===== src/rtl/lsu_mem_pkg.sv =====
// lsu_mem_pkg: shared widths, FSM states and request record for the LSU memory arbiter
package lsu_mem_pkg;
  localparam int ADDR_W = 32;
  localparam int DATA_W = 64;
  localparam int MASK_W = DATA_W / 8;
  localparam int PID_W = 2;
  localparam logic [2:0] WS_DONE = 3'b100;
  typedef enum logic [1:0] {IDLE, RD_WAIT, WR_WAIT, RESP} arb_state_e;
  typedef struct packed {
    logic              we;
    logic [ADDR_W-1:0] addr;
    logic [DATA_W-1:0] wdata;
    logic [MASK_W-1:0] wmask;
    logic [PID_W-1:0]  pID;
  } mem_req_t;
endpackage


===== src/rtl/mem_arb_pick.sv =====
// mem_arb_pick: 2-way oldest-first picker; a way left waiting last cycle beats a fresh one, ties go to way0
module mem_arb_pick (
  input  logic       clk,
  input  logic       reset_n,
  input  logic       en,
  input  logic       clr,
  input  logic [1:0] valid,
  output logic [1:0] grant
);
  logic [1:0] waiting, old;
  always_comb begin
    old = valid & waiting;
    grant = !en     ? 2'b00 :
            old[0]   ? 2'b01 :
            old[1]   ? 2'b10 :
            valid[0] ? 2'b01 :
            valid[1] ? 2'b10 : 2'b00;
  end
  always_ff @(posedge clk)
    if (!reset_n || clr) waiting <= 2'b00;
    else waiting <= valid & ~grant;
endmodule


===== src/rtl/lsu_mem_arbiter.sv =====
// lsu_mem_arbiter: shares the data-RAM port between the way0/way1 memory stages,
// one access at a time, responses tagged with the requester's pID
module lsu_mem_arbiter
  import lsu_mem_pkg::*;
(
  input  logic              clk,
  input  logic              reset_n,
  input  logic              flush_i,
  input  logic              way0_req_valid_i,
  output logic              way0_req_ready_o,
  input  logic              way0_req_we_i,
  input  logic [ADDR_W-1:0] way0_req_addr_i,
  input  logic [DATA_W-1:0] way0_req_wdata_i,
  input  logic [MASK_W-1:0] way0_req_wmask_i,
  input  logic [PID_W-1:0]  way0_req_pID_i,
  output logic              way0_resp_valid_o,
  output logic [DATA_W-1:0] way0_resp_rdata_o,
  output logic [PID_W-1:0]  way0_resp_pID_o,
  input  logic              way1_req_valid_i,
  output logic              way1_req_ready_o,
  input  logic              way1_req_we_i,
  input  logic [ADDR_W-1:0] way1_req_addr_i,
  input  logic [DATA_W-1:0] way1_req_wdata_i,
  input  logic [MASK_W-1:0] way1_req_wmask_i,
  input  logic [PID_W-1:0]  way1_req_pID_i,
  output logic              way1_resp_valid_o,
  output logic [DATA_W-1:0] way1_resp_rdata_o,
  output logic [PID_W-1:0]  way1_resp_pID_o,
  output logic              ram_read_en_o,
  output logic [ADDR_W-1:0] ram_read_addr_o,
  output logic              ram_write_en_o,
  output logic [ADDR_W-1:0] ram_write_addr_o,
  output logic [DATA_W-1:0] ram_write_data_o,
  output logic [MASK_W-1:0] ram_write_mask_o,
  input  logic [DATA_W-1:0] ram_read_data_i,
  input  logic              ram_data_ok_i,
  input  logic [2:0]        ram_write_state_i
);
  arb_state_e state, state_next;
  mem_req_t req, req_in;
  logic [1:0] grant;
  logic idle, owner, drop, resp;
  logic [DATA_W-1:0] rdata;
  assign idle = state == IDLE;
  mem_arb_pick u_pick (
    .clk,
    .reset_n,
    .en   (reset_n && idle && !flush_i),
    .clr  (idle && flush_i),
    .valid({way1_req_valid_i, way0_req_valid_i}),
    .grant
  );
  always_comb
    req_in = grant[1] ?
      {way1_req_we_i, way1_req_addr_i, way1_req_wdata_i, way1_req_wmask_i, way1_req_pID_i} :
      {way0_req_we_i, way0_req_addr_i, way0_req_wdata_i, way0_req_wmask_i, way0_req_pID_i};
  always_ff @(posedge clk)
    if (!reset_n) state <= IDLE;
    else state <= state_next;
  always_comb
    state_next = state == IDLE    ? (|grant ? (req_in.we ? WR_WAIT : RD_WAIT) : IDLE) :
                 state == RD_WAIT ? (ram_data_ok_i ? RESP : RD_WAIT) :
                 state == WR_WAIT ? (ram_write_state_i == WS_DONE ? RESP : WR_WAIT) : IDLE;
  // a flush while the RAM is busy lets the access finish but remembers to swallow its response
  always_ff @(posedge clk)
    if (!reset_n) begin
      req   <= '0;
      owner <= 1'b0;
      drop  <= 1'b0;
      rdata <= '0;
    end else begin
      if (|grant) begin
        req   <= req_in;
        owner <= grant[1];
        drop  <= 1'b0;
      end
      if ((state == RD_WAIT || state == WR_WAIT) && flush_i) drop <= 1'b1;
      if (state == RD_WAIT && ram_data_ok_i) rdata <= ram_read_data_i;
    end
  always_comb begin
    resp              = state == RESP && !drop && !flush_i;
    way0_req_ready_o  = grant[0];
    way1_req_ready_o  = grant[1];
    way0_resp_valid_o = resp && !owner;
    way1_resp_valid_o = resp && owner;
    way0_resp_rdata_o = req.we ? '0 : rdata;
    way1_resp_rdata_o = req.we ? '0 : rdata;
    way0_resp_pID_o   = req.pID;
    way1_resp_pID_o   = req.pID;
    ram_read_en_o     = state == RD_WAIT;
    ram_read_addr_o   = req.addr;
    ram_write_en_o    = state == WR_WAIT;
    ram_write_addr_o  = req.addr;
    ram_write_data_o  = req.wdata;
    ram_write_mask_o  = req.wmask;
  end
endmodule


===== config.mk =====
export PLATFORM = ihp-sg13g2
export DESIGN_NAME = lsu_mem_arbiter
export DESIGN_NICKNAME = d
export VERILOG_FILES = /design/src/rtl/lsu_mem_pkg.sv /design/src/rtl/mem_arb_pick.sv /design/src/rtl/lsu_mem_arbiter.sv
export SDC_FILE = /design/constraint.sdc
export NUM_CORES = 1
export LEC_CHECK = 0
export BUFFER_PORTS_ARGS = -buffer_cell sg13g2_buf_1
export CAP_MARGIN = 20
export CORE_AREA = 24 24 221 224
export DETAILED_ROUTE_END_ITERATION = 12
export DIE_AREA = 0 0 245 248
export PLACE_DENSITY_LB_ADDON = 0.15
export RECOVER_POWER = 100
export SYNTH_ARGS = -nofsm -noshare
export SYNTH_HDL_FRONTEND = slang
export SYNTH_HIERARCHICAL = 1
export SYNTH_SLANG_ARGS = --single-unit

===== constraint.sdc =====
create_clock -name clk -period 1.5 [get_ports clk]
set_input_delay 0.075 -clock clk [delete_from_list [all_inputs] [get_ports clk]]
set_output_delay 0.075 -clock clk [all_outputs]
set_load 0.02 [all_outputs]

==> out/summary.txt, run 1 <==
mapped cell area: 18,400 um^2
failing checks: max-fanout violations
Worst slew margin: 90.7%
Final setup viols: 0
Unique masters post-synth: 24
Worst-path clk slew: 30 ps
crit share post-route: 94.7%
max-fanout violation count: 1
drt first pass iters: 5
n_diodes: 0
initial antenna violation count: 0
cells after synthesis: 1,112
Worst setup EP type: flop
Max clock buf depth: 3
unrepaired setup endpoints after global routing: yes
Worst EP arrival: 1670 ps
starting density of the core: 47.5%
crit path buf inv count: 6
n_taps: 0
global-route wire length before repair: 89,700 um
worst-margin pin slew: 233 ps
family with the most delay on the worst path: buffers and inverters
Post-DP HPWL: 43,800 um
Worst Path Required: 1750 ps
TritonCTS clock tree: done
Power, Total: 14.0 mW
crit path kind: input pin to flop
Static Leak: 893 nW
I/O pin count: 561
maximum clock rate: 704 MHz
Post-Route WL: 62,200 um
TritonCTS Sinks: 177
number of global-route vias before repair: 10,979
final hold violations: 0
WL per Instance: 30.7 um
worst hold path type: input pin to flop
FF/Latch Area: 8670 um^2
Slew Limit Fails: 0
clock latency on the worst-skew pair: 370 ps
Layout fillers: 1,593
Die X: 245 um
Placer Congestion: 0.627
Clock Skew: 6.78 ps
Placed Area: 22,400 um^2
status: finished, violations left
Max-cap violations: 0
nets@finish: 2,302
CTS Root Cell: buf_8
syn_area_per_cell: 16.5 um^2
IO Port Bufs: 560
fraction of layout cells with a size suffix above 1: 4.39%
Largest stage delay, worst path: 360 ps
area of the multi-input gates: 7320 um^2
Final min period: 1420 ps
H-tree depth: 5
Syn. warnings: 4
Routed Antenna Nets: 0
number of core rows: 52
Layout area overhead: 55.8%
FF+latch count, synth: 177
Core Area: 38,700 um^2
Seq/Total Area, Yosys: 47.2%
gr ovfl total: 0
fin cells: 2,028
Finished Cell Area: 28,600 um^2
Util after Layout: 74.1%
Die ar.: 60,800 um^2
crit-path cells: dlygate4sd3_1 -> buf_1 -> inv_1 -> nor4_2 -> nand2_1 -> a21oi_2 -> buf_8 -> buf_8 -> buf_4 -> mux2_1 -> nor2_1 -> nor3_1
Worst Path Max Fanout: 8
CP max stage cell: dlygate4sd3_1
DRC: 0
total CTS buffers: 49
average via count per standard cell: 5.24
Tot GR Track Use: 13.1%
largest net degree at the start of global routing: 17
CP dominant cell by count: buf_8
pwr dens: 488 nW/um^2
placed cell count: 1,683
VDD IR max: 12.6 mV
type of origin of the critical path: input pin
detailed-route via count: 10,627
First DRT Iteration DRCs: 858
die extent in y: 248 um
## flip-flops by register name, indices dropped and copies added (netlist names)
signal / count
ram_write_data_o: 64
rdata: 64
ram_read_addr_o: 32
ram_write_mask_o: 8
state: 2
u_pick/waiting: 2
way0_resp_pID_o: 2
drop: 1
owner: 1
req: 1
## cells in the mapped netlist
master / n / area share [%]
nor3_1: 108 / 5.3
nor2_1: 112 / 4.4
a22oi_1: 1 / 0.059
nand2_1: 3 / 0.12
inv_1: 4 / 0.12
mux2_1: 171 / 17
and2_1: 66 / 3.3
nand3b_1: 4 / 0.28
buf_1: 238 / 9.4
and3_1: 1 / 0.069
buf_8: 1 / 0.13
nand2b_1: 2 / 0.099
buf_4: 6 / 0.47
buf_16: 7 / 1.7
xor2_1: 1 / 0.079
buf_2: 25 / 1.2
tiehi: 2 / 0.079
nor4_1: 1 / 0.059
a221oi_1: 1 / 0.079
nor2b_1: 173 / 8.5
dfrbpq_1: 177 / 47
a21oi_1: 6 / 0.30
nor2b_2: 1 / 0.069
a21o_1: 1 / 0.069
## cell usage in the layout, fill, tap and decap left out
| cell | synthesis | final |
|---|---|---|
| buf_8 | 1 | 48 |
| a21oi_1 | 6 | 5 |
| nand2b_1 | 2 | 2 |
| nor2b_1 | 173 | 172 |
| nor2_1 | 112 | 112 |
| dlygate4sd3_1 | 0 | 279 |
| nor4_2 | 0 | 1 |
| buf_1 | 238 | 640 |
| and2_1 | 66 | 66 |
| a21oi_2 | 0 | 1 |
| nor2b_2 | 1 | 2 |
| nor3_1 | 108 | 108 |
| and3_2 | 0 | 1 |
| a221oi_1 | 1 | 1 |
| dfrbpq_1 | 177 | 177 |
| nand3b_1 | 4 | 4 |
| buf_16 | 7 | 16 |
| buf_4 | 6 | 6 |
| xor2_1 | 1 | 1 |
| a22oi_1 | 1 | 1 |
| nand2_1 | 3 | 3 |
| a21o_1 | 1 | 1 |
| mux2_1 | 171 | 171 |
| inv_1 | 4 | 19 |
| tiehi | 2 | 177 |
| buf_2 | 25 | 14 |
## worst register-to-register path: cells and delay by family (launching register included)
| kind | cells | stage delay [ps] |
|---|---|---|
| multiplexers | 1 | 190 |
| AND/OR/NAND/NOR | 4 | 450 |
| buffers and inverters | 3 | 350 |
| flip-flops | 1 | 200 |
| AO/OA/AOI/OAI | 1 | 110 |
## cell families (layout without fill, tap and decap cells)
family                 Yosys count  in the layout  synth area share, %
other                            2            177               0.0789
AO/OA/AOI/OAI                    9              9                0.503
AND/OR/NAND/NOR                471            471                 22.2
multiplexers                   171            171                 16.9
buffers and inverters          281           1022                 13.1
flip-flops                     177            177                 47.2
XOR/XNOR                         1              1               0.0789
## cell type report
type	instances	share of cell area [%]
Clock inverter	15	0.285
Inverter	4	0.0760
Clock buffer	49	5.25
Timing Repair Buffer	954	34.1
Tie cell	177	4.48
Sequential cell	177	30.3
Multi-Input combinational cell	652	25.5
## power by group
group | internal (mW) | switching [mW] | total [mW]
registers | 6.81 | 0.130 | 6.94
logic | 1.20 | 1.09 | 2.29
clock network | 3.19 | 1.56 | 4.75
total | 11.2 | 2.78 | 14.0
## per-layer routing
metal	track usage (%)	vias up	routed length, um
Metal3	20.0	381	26800
Metal2	33.6	5038	32700
Metal4	0.483	0	2670
Metal1	-	5208	-
Metal5	0	-	0
## path summary, 6_finish.rpt
check	slack (ps)	endpoint	cells after the start	startpoint
max	80	ram_write_data_o[10]$_SDFFE_PN0P_	12	reset_n
min	20	ram_write_data_o[60]$_SDFFE_PN0P_	4	way0_req_wdata_i[60]
max reg2reg	90	ram_write_data_o[10]$_SDFFE_PN0P_	9	state[1]$_SDFF_PN0_
min reg2reg	330	owner$_SDFFE_PN0P_	2	owner$_SDFFE_PN0P_
## repair_timing
| action | 4_1_cts | 5_1_grt |
|---|---|---|
| pin swaps | 1 | 1 |
| hold buffers | 279 | 0 |
| hold endpoints to repair | 174 | 0 |
| setup buffers | 1 | 1 |
| resized for setup | 5 | 7 |
| setup endpoints to repair | 2 | 11 |
## stage by stage
stage / hold WS (ps) / setup WS (ps) / setup TNS (ps)
after detailed placement: 255 / 25.0 / 0
final: 16.1 / 80.1 / 0
after CTS: 2.90 / 17.9 / 0
after floorplan: 157 / 77.6 / 0
after global routing: 11.3 / -12.4 / -12.4
after global placement: 250 / 121 / 0
Power figures use the tool's default switching activity.
==> run 2, diff against run 1 <==
Settings changed: REMOVE_ABC_BUFFERS from default to 1.
==> run 2 against run 1 <==
The run still ends with max-fanout violations unresolved. Clock-buffer cell count unchanged. Power about the same. Register-to-register slack got worse by 20 ps. Die area unchanged. Highest routed layer is now Metal5. Cell count increased by 0.64%. Clock skew decreased by 1.5 ps. Critical path type is now flop to flop. Hold slack got worse by 7.6 ps. Sequential share of layout area about the same. Utilization increased by 0.080 points.
==> out/summary.txt, run 2 (same netlist as run 1, synthesis figures left out) <==
CTS Root Cell: buf_8
Worst-path clk slew: 30 ps
Clock Skew: 5.30 ps
clock latency on the worst-skew pair: 370 ps
TritonCTS Sinks: 177
worst hold path type: input pin to flop
IO Port Bufs: 560
Comb pwr share: 16.3%
crit path kind: flop to flop
Finished Cell Area: 28,700 um^2
Reg-to-Reg End: ram_write_data_o[15]$_SDFFE_PN0P_
H-tree depth: 5
TritonCTS clock tree: done
WHS Endpoint: ram_write_data_o[45]$_SDFFE_PN0P_
Worst Path Required: 1740 ps
status: finished, violations left
average via count per standard cell: 5.18
initial antenna violation count: 0
nets@finish: 2,315
detailed-route via count: 10,564
Placer Congestion: 0.631
Metal3 WL: 26,900 um
Util after Layout: 74.1%
n_taps: 0
Post-DP HPWL: 44,300 um
n_diodes: 0
Layout area overhead: 56.0%
failing checks: max-fanout violations
Worst R2R Path Depth: 9
worst-margin pin slew: 228 ps
maximum clock rate: 702 MHz
gr ovfl total: 0
final hold violations: 0
commonest non-fill, non-tap cells in the layout: buf_1 (655), dlygate4sd3_1 (279), tiehi (177)
switching fraction of total power: 19.9%
crit share post-route: 95.0%
most common cell after layout, fill and taps aside: buf_1
total CTS buffers: 49
number of global-route vias before repair: 11,157
WL per Instance: 30.6 um
fin cells: 2,041
Post-Route WL: 62,600 um
Tot GR Track Use: 13.1%
final setup TNS: 0 ps
unrepaired setup endpoints after global routing: yes
Max-cap violations: 0
number of core rows: 52
Slew Limit Fails: 0
wire length on Metal2: 32,500 um
Metal4 Wirelength: 3060 um
Worst EP arrival: 1670 ps
Die ar.: 60,800 um^2
starting density of the core: 47.5%
placed cell count: 1,694
P_int: 11.2 mW
Final min period: 1430 ps
DP Worst Slack: -30.4 ps
Worst slew margin: 90.9%
Worst Hold Launch: way0_req_wdata_i[45]
Layout fillers: 1,570
fraction of layout cells with a size suffix above 1: 4.36%
Final setup viols: 0
FF-to-FF Start: state[0]$_SDFF_PN0_
die extent in y: 248 um
Worst setup EP type: flop
First DRT Iteration DRCs: 707
Power, Total: 14.0 mW
Die X: 245 um
pwr dens: 488 nW/um^2
setup slack, reg-to-reg: 70 ps
final worst slack: 74.6 ps
Placed Area: 22,400 um^2
type of origin of the critical path: flop
DRC: 0
global-route wire length before repair: 89,600 um
Worst Path Max Fanout: 8
max-fanout violation count: 1
Routed Antenna Nets: 0
Core Area: 38,700 um^2
Max clock buf depth: 3
drt first pass iters: 4
I/O pin count: 561
Static Leak: 894 nW
VDD IR max: 8.98 mV
net load switching power: 2.79 mW
largest net degree at the start of global routing: 17
sequential share of power: 49.6%
Hold Path Cell Cnt: 4
Min Hold Slack: 8.49 ps
Clock power frac: 34.1%
[run 2: cell types whose count changed in the layout (fill, tap and decap cells not counted), sizes merged]
cell,before,now
buf,724,737
[run 2: timing repair]
item	4_1_cts	5_1_grt
setup buffers	0	4
endpoints found under the setup margin	11	23
gates resized for setup	2	14
hold buffers	278	2
pin swaps	0	3
endpoints found under the hold margin	176	2
[run 2: how the worst max path moves through the flow]
stage          depth (start not counted)           startpoint                                end  slack, ps
6_report                               9  state[0]$_SDFF_PN0_  ram_write_data_o[15]$_SDFFE_PN0P_         70
5_1_grt                                8  state[0]$_SDFF_PN0_  ram_write_data_o[42]$_SDFFE_PN0P_         -8
4_1_cts                                6  state[1]$_SDFF_PN0_                   way1_req_ready_o          2
3_5_place_dp                          11              reset_n   ram_read_addr_o[24]$_SDFFE_PN0P_        -30
3_3_place_gp                           8              reset_n              rdata[6]$_SDFFE_PN0P_         -6
2_1_floorplan                          7              reset_n                state[1]$_SDFF_PN0_      -4090
[run 2: power groups by stage]
| stage | sequential (mW) | combinational, mW | clock, mW |
|---|---|---|---|
| floorplan | 7.12 | 1.15 | 0 |
| global placement | 6.98 | 1.70 | 0 |
| detailed placement | 6.98 | 1.72 | 0 |
| CTS | 6.93 | 2.20 | 4.83 |
| global route | 6.96 | 2.44 | 5.03 |
| finish | 6.94 | 2.28 | 4.76 |
[run 2: layout make-up]
cell class                 count  area [um^2]  share of cell area [%]
timing repair buffer         967         9790                    34.1
sequential                   177         8670                    30.2
multi-input combinational    652         7320                    25.5
clock buffer                  49         1500                    5.24
tie                          177         1280                    4.48
clock inverter                15         81.6                   0.285
inverter                       4         21.8                  0.0759
[run 2: per-layer routing]
layer | share of wire, % | track usage (%) | vias to the layer above
Metal1 | - | - | 5232
Metal2 | 52 | 32.6 | 4993
Metal3 | 43 | 20.2 | 333
Metal4 | 4.9 | 1.04 | 6
Metal5 | 0.042 | 0 | -
[run 2: worst max-delay path, stage by stage (launching register included)]
cell and delay [ps]:
dfrbpq_2 180, nor4_2 180, nand2_1 90, a21oi_2 110, buf_2 130, buf_8 100
buf_4 130, mux2_1 180, nor2_1 110, nor3_1 80
